[src/rtl/alu_operand_stage.sv]
`default_nettype none
// +----------------------------------------------------------------------------+
// | Module      : alu_operand_stage                                            |
// | Description : Two-entry (main + skid) operand staging buffer between the   |
// |               decoder and the ALU. Selects ALU operands from the main      |
// |               entry. dec_ready comes straight from a flop, so there is no  |
// |               combinational path from ex_ready to dec_ready.               |
// | Options     : `define ALU_OPERAND_FWD_EN to enable write-back forwarding   |
// |               on capture and into held entries.                            |
// | Revision    : 1.0 - initial release                                        |
// +----------------------------------------------------------------------------+
module alu_operand_stage #(
   parameter int XLEN = 32
) (
   input  logic            clk,
   input  logic            rst_n,
   input  logic            dec_valid,
   output logic            dec_ready,
   input  logic [XLEN-1:0] dec_rs1_data,
   input  logic [XLEN-1:0] dec_rs2_data,
   input  logic [XLEN-1:0] dec_pc,
   input  logic [XLEN-1:0] dec_imm,
   input  logic [4:0]      dec_rs1_addr,
   input  logic [4:0]      dec_rs2_addr,
   input  logic [4:0]      dec_rd,
   input  logic            dec_sel_a,
   input  logic            dec_sel_b,
   input  logic [3:0]      dec_alu_op,
   input  logic            wb_valid,
   input  logic [4:0]      wb_rd,
   input  logic [XLEN-1:0] wb_data,
   input  logic            flush,
   output logic            ex_valid,
   input  logic            ex_ready,
   output logic [XLEN-1:0] alu_in_0,
   output logic [XLEN-1:0] alu_in_1,
   output logic [3:0]      alu_operation,
   output logic [4:0]      ex_rd
);

   // One buffered instruction; the valid bits live in the state encoding.
   typedef struct packed {
      logic [XLEN-1:0] rs1;
      logic [XLEN-1:0] rs2;
      logic [XLEN-1:0] pc;
      logic [XLEN-1:0] imm;
      logic [4:0]      rs1_addr;
      logic [4:0]      rs2_addr;
      logic            sel_a;
      logic            sel_b;
      logic [3:0]      op;
      logic [4:0]      rd;
   } entry_t;

   // EMPTY: nothing held; BUSY: main valid; FULL: main and skid valid.
   typedef enum logic [1:0] {
      S_EMPTY = 2'd0,
      S_BUSY  = 2'd1,
      S_FULL  = 2'd2
   } state_t;

   state_t r_state;
   entry_t r_main;
   entry_t r_skid;
   logic   r_dec_ready;
   logic   r_ex_valid;

   entry_t w_new;
   entry_t w_main_upd;
   entry_t w_skid_upd;
   logic   w_accept;
   logic   w_consume;

   assign w_accept  = dec_valid & r_dec_ready;
   assign w_consume = r_ex_valid & ex_ready;

`ifdef ALU_OPERAND_FWD_EN
   // A write-back only qualifies when it targets a real register (x0 never forwards).
   logic w_wb_hit;
   assign w_wb_hit = wb_valid & (wb_rd != 5'd0);
`else
   // Write-back port is kept for a uniform interface but has no effect here.
   logic w_unused_wb;
   assign w_unused_wb = ^{wb_valid, wb_rd, wb_data};
`endif

   // Build the incoming entry, substituting the in-flight write-back value if enabled.
   always_comb begin
      w_new.rs1      = dec_rs1_data;
      w_new.rs2      = dec_rs2_data;
      w_new.pc       = dec_pc;
      w_new.imm      = dec_imm;
      w_new.rs1_addr = dec_rs1_addr;
      w_new.rs2_addr = dec_rs2_addr;
      w_new.sel_a    = dec_sel_a;
      w_new.sel_b    = dec_sel_b;
      w_new.op       = dec_alu_op;
      w_new.rd       = dec_rd;
`ifdef ALU_OPERAND_FWD_EN
      if (w_wb_hit && (wb_rd == dec_rs1_addr)) w_new.rs1 = wb_data;
      if (w_wb_hit && (wb_rd == dec_rs2_addr)) w_new.rs2 = wb_data;
`endif
   end

   // Refresh held operands with a matching write-back (identity when forwarding is off).
   always_comb begin
      w_main_upd = r_main;
      w_skid_upd = r_skid;
`ifdef ALU_OPERAND_FWD_EN
      if (w_wb_hit && (wb_rd == r_main.rs1_addr)) w_main_upd.rs1 = wb_data;
      if (w_wb_hit && (wb_rd == r_main.rs2_addr)) w_main_upd.rs2 = wb_data;
      if (w_wb_hit && (wb_rd == r_skid.rs1_addr)) w_skid_upd.rs1 = wb_data;
      if (w_wb_hit && (wb_rd == r_skid.rs2_addr)) w_skid_upd.rs2 = wb_data;
`endif
   end

   // Occupancy FSM with registered handshake outputs; flush beats everything but reset.
   // Payload is never written when an entry goes invalid, so outputs hold their last value.
   always_ff @(posedge clk or negedge rst_n) begin
      if (!rst_n) begin
         r_state     <= S_EMPTY;
         r_main      <= '0;
         r_skid      <= '0;
         r_dec_ready <= 1'b1;
         r_ex_valid  <= 1'b0;
      end else if (flush) begin
         r_state     <= S_EMPTY;
         r_dec_ready <= 1'b1;
         r_ex_valid  <= 1'b0;
      end else begin
         unique case (r_state)
            S_EMPTY: begin
               if (w_accept) begin
                  r_main     <= w_new;
                  r_state    <= S_BUSY;
                  r_ex_valid <= 1'b1;
               end
            end
            S_BUSY: begin
               if (w_accept && w_consume) begin
                  r_main <= w_new;
               end else if (w_accept) begin
                  r_main      <= w_main_upd;
                  r_skid      <= w_new;
                  r_state     <= S_FULL;
                  r_dec_ready <= 1'b0;
               end else if (w_consume) begin
                  r_state    <= S_EMPTY;
                  r_ex_valid <= 1'b0;
               end else begin
                  r_main <= w_main_upd;
               end
            end
            S_FULL: begin
               if (w_consume) begin
                  r_main      <= w_skid_upd;
                  r_state     <= S_BUSY;
                  r_dec_ready <= 1'b1;
               end else begin
                  r_main <= w_main_upd;
                  r_skid <= w_skid_upd;
               end
            end
            default: begin
               r_state     <= S_EMPTY;
               r_dec_ready <= 1'b1;
               r_ex_valid  <= 1'b0;
            end
         endcase
      end
   end

   assign dec_ready     = r_dec_ready;
   assign ex_valid      = r_ex_valid;
   assign alu_in_0      = r_main.sel_a ? r_main.pc  : r_main.rs1;
   assign alu_in_1      = r_main.sel_b ? r_main.imm : r_main.rs2;
   assign alu_operation = r_main.op;
   assign ex_rd         = r_main.rd;

endmodule
`default_nettype wire

[config.mk]
export PLATFORM = asap7
export DESIGN_NAME = alu_operand_stage
export DESIGN_NICKNAME = d
export VERILOG_FILES = /design/src/rtl/alu_operand_stage.sv
export SDC_FILE = /design/constraint.sdc
export NUM_CORES = 1
export LEC_CHECK = 0
export BUFFER_PORTS_ARGS = -buffer_cell BUFx3_ASAP7_75t_R
export CORE_AREA = 1 1 28.4 28.6
export CORNER = TC
export CTS_CLUSTER_DIAMETER = 25
export DETAILED_ROUTE_END_ITERATION = 7
export DIE_AREA = 0 0 29.4 29.6
export PLACE_DENSITY_LB_ADDON = 0.15
export SYNTH_ARGS = -nofsm -noshare
export SYNTH_HDL_FRONTEND = slang
export SYNTH_SLANG_ARGS = --single-unit
[constraint.sdc]
# times in ps, capacitances in fF
create_clock -name clk -period 300 [get_ports clk]
set_input_delay 60 -clock clk [delete_from_list [all_inputs] [get_ports clk]]
set_output_delay 60 -clock clk [all_outputs]
set_load 1 [all_outputs]
After elaboration in Yosys (flattened, before gate mapping)
Index checks and enable logic that the tools add are counted.

Eq/ne operators: 14. Multiplexer cells: 24. Bitwise operators: 4. Reduce and logical (&&, ||, !) cells: 8.

Operator list (number): $mux 149 (3); $pmux 149 s3 (1); $mux 32 (2); $ne 3x3->1 const B (6); $mux 2 (6); $reduce_and 4->1 (3); $ne 2x2->1 const B (5); $reduce_and 5->1 (2); $mux 1 (9); $pmux 1 s3 (2); $pmux 2 s3 (1); $ne 4x4->1 const B (1); $reduce_bool 3->1 (1); $and 1x1->1 (2); $eq 2x1->1 const B (1); $eq 2x2->1 const B (1); $logic_not 2->1 (1); $not 1->1 (2); $logic_and 1x1->1 (1).

Register bits after elaboration: 292. Input bits: 192. Output and inout port bits: 75. Word-level logic and storage cells: 71.

Longest topological paths before layout
Gate-level depths: netlist (run 1).

Depth in word-level cells: 6. Mapped depth: 8. Mapped depth without buffers: 4.

Least setup slack after synthesis (run 1)
OpenSTA, ideal clock, no wires.

Path kind: register -> register. Start point: register r_state[1]. End point: register r_main[100] (netlist bit). Data arrival time: 268.1 ps. Setup slack: 23.5 ps. Stages on the path, launching flop included: 7. Path buffers: 2. Period minus slack after synthesis: 276.5 ps. Cell sequence: DFFASRHQNx1 -> INVx2 -> OR4x1 -> BUFx2 -> BUFx2 -> OA211x2 -> AO21x2.

Word-level cells in the longest chain between the ends: 3. Elaborated cells between the ends (all ways): 9. Those cells by class: 5 x eq/ne; 1 x mux; 3 x reduce/logical.

Ends and longest elaborated chain: start, declared (line 62) `state_t r_state;`; start signal, assigned (line 121) `r_state <= S_EMPTY;`; start signal, assigned (line 127) `r_state <= S_EMPTY;`; start signal, assigned (line 135) `r_state <= S_BUSY;`; $eq 2x1->1, or another cell as far along (line 131) `unique case (r_state)`; $ne 2x2->1 (no line) / $reduce_bool 3->1 (equally long branches); $reduce_and 5->1 (no line); end signal, assigned (line 134) `r_main <= w_new;`; end signal, assigned (line 141) `r_main <= w_new;`; end signal, assigned (line 143) `r_main <= w_main_upd;`; end, declared (line 63) `entry_t r_main;`.

Several ways; a longest one is shown, not always the timed one. A chain may end at the register's enable or synchronous reset.

Worst setup path in the final report (run 1)
Start point: register r_main[10] (netlist bit). End point: output alu_in_0[15].

Word-level cells in the longest chain between the ends: 1.

Ends and longest elaborated chain: $mux 32 (line 175) `assign alu_in_0 = r_main.sel_a ? r_main.pc : r_main.rs1;`; end, declared (line 35) `output logic [XLEN-1:0] alu_in_0,`.

Every way passes these cells.

==> impl_results.md, run 1 <==
- CP max FO: 5
- I/O pin cnt: roughly 270
- Final setup margin: -43.6 ps
- Pre-CTS setup slack: ~2.7 ps
- Setup TNS: -2295 ps
- Total CTS buffers: 19
- Area delta synth->final: 26.3%
- Initial core utilization: 0.310
- Power Total: around 5.9 mW
- Clk buf depth: 3
- CP top delay family: buffers and inverters
- Slowest Stage Delay on Critical Path: ~75 ps
- Site Rows: ~100
- Antenna Nets Post-Route: 0
- Synth Area per Inst: around 0.13 um^2
- Actual slew at the worst max-slew pin: around 160 ps
- Total clock sinks: about 280
- N_diodes: 0
- Clock slew at reported path FFs: 17 ps
- Fin nets: around 2500
- Setup violators final: 64
- Initial DRC count: a little under 400
- PwrDens: 20200 nW/um^2
- Unrepaired setup endpoints after global routing: yes
- Worst min-delay path class: primary input to flip-flop
- TritonRoute pass-1 iters: 4
- All-Layer GR Usage: 0.0907
- Filler cell count: roughly 3800
- Share of cells above drive strength 1: 0.368
- Area of the die: around 870 um^2
- Fin. Hold Viols: 0
- Startpoint types: flip-flop
- CORE AREA: around 750 um^2
- HPWL Detailed: between 4000 and 5000 um
- Setup skew after layout: 6.89 ps
- Max stage delay cell, worst path: DFFASRHQNx1
- Crit-path cells: BUFx6f, BUFx12f, NAND2x2, OA21x2, BUFx3
- Status: finished with violations
- Routed len/inst: 2.56 um
- Design Area, Final: around 290 um^2
- Crit end category: output pin
- Part of the cycle the worst path needs: 1.15
- Number of global-route vias before repair: 17285
- CTS root buf: BUFx8
- Drt drc: 0
- Global-route wire length before repair: about 10000 um
- Chip width: between 20 and 30 um
- Mapped Cells: between 1500 and 2000
- Later-pin clock latency in the skew report: 88 ps
- Vias per cell: around 7
- CTS tree: done
- Pleak: a little over 200 nW
- Final wirelength: 6650 um
- Critical Path AT: between 200 and 300 ps
- Relative slew slack: 0.486
- Max Clk Rate: a little under 3 GHz
- Max-Cap Viols: 0
- Failing checks: negative setup slack
- Port Buffers: approximately 220
- Hold Slack: about 7.6 ps
- Maximum VDD drop: around 11 mV
- Grt ovf: 0
- Crit path kind: flip-flop to output pin
- Bufs and invs on worst path: 3
- Register area: around 110 um^2
- Minimum clock period: 344 ps
- Multi-input gate area: ~99 um^2
- Final slew viol count: 0
- Netlist Area Pre-Place: 231 um^2
- Ys Warns: 1
- Die H: 29.6 um
- CTS H-tree lvls: 1
- Worst path required time: between 200 and 250 ps
- Largest net degree at the start of global routing: slightly below 80
- DP Area: between 200 and 300 um^2
- Gp weighted congestion: 0.529
- Vias: ~19000
- Post-synthesis sequential area ratio: 0.463
- Distinct cells, synth: 22
- #FFs+latches synth: 282
-- registers in the layout, summed over array words and instances, names as in the netlist --
| signal | flops |
|---|---|
| ex_valid | 1 |
| ex_rd | 5 |
| r_state | 2 |
| r_skid | 139 |
| alu_operation | 4 |
| r_main | 130 |
| dec_ready | 1 |
-- cell families after synthesis --
family,Yosys count,synth area share
AO/OA/AOI/OAI,771,0.339
buffers and inverters,461,0.116
flip-flops,282,0.463
AND/OR/NAND/NOR,215,0.0820
other,1,0.000190
-- where the power goes --
part	switching [mW]	internal [mW]
combinational	1.19	1.56
clock	0.423	0.509
sequential	0.364	1.83
total	1.98	3.91
-- final cells by class --
type,count,area share
Inverter,285,0.0430
Timing Repair Buffer,481,0.155
Clock buffer,30,0.0252
Multi-Input combinational cell,986,0.340
Tie cell,282,0.0423
Clock inverter,2,0.00145
Sequential cell,282,0.367
Tap cell,253,0.0253
-- worst register-to-register path, delay by kind of cell (launching register included) --
family                 cells  stage delay [ps]
and+or+nand+nor            1               40
buffers and inverters      3               77
AOI/OAI and AO/OA          2               94
DFF                        1               66
-- through the flow --
stage,std cells,util
after floorplan,2011,-
after global placement,2388,0.356
after detailed placement,2388,0.356
after CTS,2596,0.388
after global routing,2601,0.391
final,2601,0.391
-- cell usage in the layout, fill, tap and decap left out, types with 3 or more instances in the layout --
cell	instances
DFFASRHQNx1	282
BUFx8	10
BUFx16f	16
TIEHIx1	282
BUFx3	256
AO21x2	100
OA21x2	66
NAND2x1	29
AO21x1	321
OA211x2	141
BUFx2	164
BUFx10	7
NAND2x2	36
INVx1	282
BUFx6f	45
BUFx12f	13
AOI21x1	140
AND3x1	140
OAI21x1	3
-- synth_stat cells --
master,number,share of area
AND2x2,2,0.00076
AND3x1,140,0.053
AND4x1,2,0.00088
AO21x1,321,0.12
AO21x2,100,0.044
AOI21x1,140,0.071
BUFx12f,1,0.0011
BUFx2,146,0.046
BUFx3,16,0.0061
BUFx6f,13,0.0082
DFFASRHQNx1,282,0.46
INVx1,282,0.053
INVx2,3,0.00076
NAND2x1,65,0.025
OA211x2,141,0.071
OA21x2,66,0.029
OAI21x1,3,0.0015
OR2x2,1,0.00038
OR3x1,2,0.00076
OR4x1,2,0.00088
OR5x2,1,0.00057
TIEHIx1,1,0.00019
-- routing by layer --
| metal | part of all wire | GRT usage | wire length (um) | up-vias |
|---|---|---|---|---|
| M4 | 0.073 | 0.0161 | 487 | 137 |
| M3 | 0.50 | 0.189 | 3290 | 980 |
| M7 | 0 | 0 | 0 | - |
| M2 | 0.41 | 0.223 | 2710 | 10786 |
| M5 | 0.023 | 0.0126 | 156 | 0 |
| M1 | - | - | - | 6734 |
| M6 | 0 | 0 | 0 | 0 |
-- repair_timing --
action / 4_1_cts / 5_1_grt
setup buffers: 7 / 1
resized for setup: 59 / 28
setup endpoints to repair: 64 / 66
hold buffers: 159 / 2
cloned: 10 / 2
pin swaps: 18 / 21
endpoints found under the hold margin: 180 / 2
-- final timing paths --
check                      slack, ps                 endpoint                     from  cells after the start
max in group asynchronous        188   r_skid[21]$_DFFE_PN0P_                    rst_n                      4
max reg2reg                        4  r_main[129]$_DFFE_PN0P_   r_state[1]$_DFFE_PN0P_                      6
min in group asynchronous         10    r_skid[1]$_DFFE_PN0P_                    rst_n                      3
max                              -44             alu_in_0[15]   r_main[10]$_DFFE_PN0P_                      5
min reg2reg                       71  r_skid[131]$_DFFE_PN0P_  r_skid[131]$_DFFE_PN0P_                      2
min                                8   r_skid[53]$_DFFE_PN0P_                dec_pc[0]                      3
Note: power is estimated with default switching activity, not from simulation.
==> run 2: changes to the inputs <==
CTS_BUF_LIST = BUFx8_ASAP7_75t_R   (was default)
==> impl_results.md, run 2 (synthesis results as in run 1) <==
- Status: finished with violations
- Failing checks: negative setup slack
- M2 Use GR: 0.224
- Max reg flops: 139
- Most common cell after layout, fill and taps aside: AO21x1
- Largest Register: r_skid
- Actual slew at the worst max-slew pin: 183 ps
- Total CTS buffers: 40
- Worst path required time: between 200 and 250 ps
- Max-Cap Viols: 0
- Vias per cell: ~7
- Power Total: 5.87 mW
- Most frequent cells in the layout: AO21x1, INVx1, DFFASRHQNx1, TIEHIx1, BUFx3
- Antenna Nets Post-Route: 0
- Vias: between 15000 and 20000
- CTS tree: done
- Setup violators final: 64
- Area of the die: between 800 and 900 um^2
- Grt ovf: 0
- CTS H-tree lvls: 2
- Initial core utilization: 0.310
- Site Rows: just over 100
- Hold Slack: roughly 14 ps
- Max Clk Rate: between 2 and 3 GHz
- Fin. Hold Viols: 0
- Relative slew slack: 0.429
- Later-pin clock latency in the skew report: 84 ps
- HPWL Detailed: between 4000 and 5000 um
- Routed len/inst: around 2.5 um
- Drt drc: 0
- CP max FO: 6
- Clock slew at reported path FFs: roughly 16 ps
- Crit path kind: flip-flop to output pin
- Critical Path AT: 279 ps
- Crit end category: output pin
- Grt M4 use: 0.0188
- All-Layer GR Usage: 0.0911
- Minimum clock period: approximately 340 ps
- Total clock sinks: around 280
- I/O pin cnt: 267
- DP Area: 265 um^2
- Crit-path cells: BUFx6f, BUFx12f, NAND2x2, OA21x2, BUFx3
- Final wirelength: ~6600 um
- Global-route wire length before repair: 10100 um
- Maximum VDD drop: 8.58 mV
- Unrepaired setup endpoints after global routing: yes
- Setup skew after layout: around 5.5 ps
- Gp weighted congestion: roughly 0.53
- Worst min-delay path class: primary input to flip-flop
- Bufs and invs on worst path: 3
- Chip width: roughly 29 um
- Port Buffers: ~220
- Final slew viol count: 0
- Share of cells above drive strength 1: 0.357
- Post-Place Cells: about 2400
- Grt peak-use layer: M2
- TritonRoute pass-1 iters: 4
- Part of the cycle the worst path needs: 1.13
- Pleak: approximately 200 nW
- Largest net degree at the start of global routing: 78
- CP top delay family: buffers and inverters
- CORE AREA: roughly 750 um^2
- M3 Use GR: 0.184
- Area delta synth->final: 25.8%
- PwrDens: about 20000 nW/um^2
- Initial DRC count: 463
- Max stage delay cell, worst path: DFFASRHQNx1
- N_diodes: 0
- Slowest Stage Delay on Critical Path: between 70 and 80 ps
- Final setup margin: -38.9 ps
- Fin nets: approximately 2500
- Setup TNS: -1916 ps
- CTS root buf: BUFx8
- Clk buf depth: 3
- Number of global-route vias before repair: approximately 17000
- Design Area, Final: 290 um^2
- Startpoint types: flip-flop
- Fin cells: approximately 2600
- Die H: about 30 um
[run 2: repair_timing]
action / in CTS / in global routing
endpoints found under the setup margin: 64 / 74
hold buffers: 144 / 0
endpoints found under the hold margin: 179 / 0
pin swaps: 14 / 18
setup buffers: 8 / 0
gates resized for setup: 53 / 20
cloned: 11 / 1
[run 2: stage by stage]
stage           util  setup WS [ps]
2_1_floorplan      -           23.5
3_3_place_gp   0.356          -2.10
3_5_place_dp   0.356           2.74
4_1_cts        0.389          -41.9
5_1_grt        0.389          -55.7
6_report       0.389          -38.9
[run 2: routing by layer]
layer,wire length (um),part of all wire,vias up
M3,3220,0.48,1089
M2,2700,0.41,10800
M7,0,0,-
M4,540,0.081,179
M6,0,0,0
M5,180,0.027,0
M1,-,-,6754
[run 2: report_power, final]
group | internal (mW) | switching, mW
Clock | 0.530 | 0.428
Sequential | 1.84 | 0.356
Combinational | 1.54 | 1.18
Total | 3.91 | 1.96
[run 2: tightest hold or removal path, delay by kind of cell]
family | cells | cell delay [ps]
AO/OA/AOI/OAI | 1 | 10
AND/OR/NAND/NOR | 1 | 26
buffers and inverters | 1 | 16
[run 2: cell type report]
cell class | count | area, um^2
tap | 253 | 7.38
timing repair buffer | 462 | 43.6
fill | 3771 | 455
multi-input combinational | 986 | 98.4
clock buffer | 46 | 8.05
sequential | 282 | 107
inverter | 285 | 12.5
tie | 282 | 12.3
clock inverter | 23 | 1.01
[run 2: final timing paths]
| kind | start | to | slack [ps] | cells past startpoint |
|---|---|---|---|---|
| min in group asynchronous | rst_n | r_main[100]$_DFFE_PN0P_ | 17 | 3 |
| worst min register to register | r_skid[79]$_DFFE_PN0P_ | r_skid[79]$_DFFE_PN0P_ | 72 | 2 |
| worst min-delay path | dec_valid | dec_ready$_DFFE_PN1P_ | 14 | 3 |
| max in group asynchronous | rst_n | r_skid[137]$_DFFE_PN0P_ | 186 | 4 |
| worst max-delay path | r_main[10]$_DFFE_PN0P_ | alu_in_0[15] | -39 | 5 |
| worst max register to register | r_state[1]$_DFFE_PN0P_ | r_skid[71]$_DFFE_PN0P_ | 10 | 5 |
==> run 3: changes to the inputs <==
==> constraint.sdc (replaced) <==
# times in ps, capacitances in fF
create_clock -name clk -period 300 [get_ports clk]
set_input_delay 90 -clock clk [delete_from_list [all_inputs] [get_ports clk]]
set_output_delay 90 -clock clk [all_outputs]
set_load 1 [all_outputs]
==> impl_results.md, run 3 (synthesis results as in run 1) <==
- CTS H-tree lvls: 2
- Crit-path cells: BUFx6f, BUFx12f, NAND2x1, OA21x2, BUFx3
- Routed len/inst: 2.53 um
- Antenna Nets Post-Route: 0
- Failing checks: negative setup slack
- Drt drc: 0
- Finished Core Util: 0.381
- Gp weighted congestion: 0.540
- Total CTS buffers: 40
- Crit path kind: flip-flop to output pin
- Part of the cycle the worst path needs: 1.20
- Area delta synth->final: 23.0%
- CTS tree: done
- Total clock sinks: ~280
- Site Rows: 101
- CP max FO: 8
- Grt ovf: 0
- Clock slew at reported path FFs: 14 ps
- M3 wire length: approximately 3100 um
- Status: finished with violations
- Max Clk Rate: between 2 and 3 GHz
- Actual slew at the worst max-slew pin: about 190 ps
- Unrepaired setup endpoints after global routing: yes
- Global-route wire length before repair: approximately 9600 um
- Pre-CTS setup slack: -23.1 ps
- Fin nets: ~2400
- Most common cell after layout, fill and taps aside: AO21x1
- Clk buf depth: 3
- I/O pin cnt: between 200 and 300
- CTS root buf: BUFx8
- Final wirelength: approximately 6300 um
- Max stage delay cell, worst path: DFFASRHQNx1
- Final setup margin: -61.5 ps
- Worst min-delay path class: primary input to asynchronous set/reset pin
- All-Layer GR Usage: 0.0866
- Most frequent cells in the layout: AO21x1, INVx1, DFFASRHQNx1, TIEHIx1, BUFx3
- Critical Path AT: about 270 ps
- Share of cells above drive strength 1: 0.323
- DP Area: about 270 um^2
- Hold Slack: between 9 and 10 ps
- Setup violators final: 64
- Filler cell count: ~3800
- Area of the die: around 870 um^2
- Design Area, Final: about 280 um^2
- Chip width: about 30 um
- Slowest Stage Delay on Critical Path: between 60 and 70 ps
- Vias: between 15000 and 20000
- Largest net degree at the start of global routing: 90
- Top sig layer: M5
- Initial core utilization: 0.310
- Pleak: between 200 and 250 nW
- Relative slew slack: 0.415
- Minimum clock period: ~360 ps
- Final slew viol count: 0
- PwrDens: about 21000 nW/um^2
- Startpoint types: flip-flop
- M2 WL: between 2000 and 3000 um
- N_diodes: 0
- Initial DRC count: roughly 330
- Vias per cell: slightly above 7
- Power Total: 5.84 mW
- Crit end category: output pin
- Die H: 29.6 um
- Setup skew after layout: 6.32 ps
- Max-Cap Viols: 0
- HPWL Detailed: around 4300 um
- TritonRoute pass-1 iters: 3
- Largest Register: r_skid
- Maximum VDD drop: between 8 and 9 mV
- Later-pin clock latency in the skew report: about 84 ps
- CORE AREA: around 750 um^2
- Fin. Hold Viols: 0
- Number of global-route vias before repair: between 15000 and 20000
- Register area: about 110 um^2
- Max reg flops: 139
- Port Buffers: 218
- Routed length on M4: 540 um
- Worst path required time: ~210 ps
- Multi-input gate area: around 98 um^2
-- run 3: cell count changes in the layout (fill, tap and decap cells not counted), sizes merged --
cell | previous run | this run
BUF | 508 | 404
INV | 308 | 303
-- run 3: path summary, 6_finish.rpt --
path | start | slack [ps] | cells after the start | endpoint
max | r_main[10]$_DFFE_PN0P_ | -61 | 5 | alu_in_0[12]
max reg2reg | r_state[0]$_DFFE_PN0P_ | 4 | 5 | r_main[145]$_DFFE_PN0P_
max in group asynchronous | rst_n | 200 | 2 | r_skid[115]$_DFFE_PN0P_
min reg2reg | r_skid[134]$_DFFE_PN0P_ | 71 | 2 | r_skid[134]$_DFFE_PN0P_
min in group clk | flush | 18 | 2 | ex_valid$_DFFE_PN0P_
min | rst_n | 9 | 1 | r_main[40]$_DFFE_PN0P_
-- run 3: report_power, final --
part | total, mW | switching, mW | leakage (nW) | internal, mW
registers | 2.18 | 0.344 | 48.5 | 1.84
clock network | 0.997 | 0.425 | 12.5 | 0.572
logic | 2.66 | 1.15 | 144 | 1.51
total | 5.84 | 1.92 | 205 | 3.92
-- run 3: timing repair --
action / 4_1_cts / 5_1_grt
gates resized for setup: 31 / 7
endpoints found under the setup margin: 65 / 65
pin swaps: 5 / 4
setup buffers: 2 / 0
cloned: 1 / 2
hold buffers: 0 / 0
-- run 3: cell type report --
class	count	share of cell area
inverter	285	0.0443
clock inverter	18	0.00298
tie	282	0.0435
multi-input combinational	986	0.344
tap	253	0.0260
sequential	282	0.377
timing repair buffer	354	0.132
clock buffer	50	0.0308
-- run 3: stage by stage --
| step | cells | setup TNS [ps] |
|---|---|---|
| after floorplan | 2011 | 0 |
| after global placement | 2438 | -3127 |
| after detailed placement | 2438 | -3144 |
| after CTS | 2508 | -3765 |
| after global routing | 2510 | -4465 |
| final | 2510 | -3468 |
-- run 3: worst max-delay path: cells and delay by family (launching register included) --
| family | cells | cell delay, ps |
|---|---|---|
| buffers and inverters | 3 | 75 |
| AND/OR/NAND/NOR | 1 | 13 |
| flip-flops | 1 | 64 |
| AO/OA/AOI/OAI | 1 | 24 |
-- run 3: metal layers --
metal  track usage  vias to the layer above
M5          0.0172                        0
M3           0.175                     1048
M7               0                        -
M1               -                     6537
M2           0.212                    10323
M6               0                        0
M4          0.0191                      170
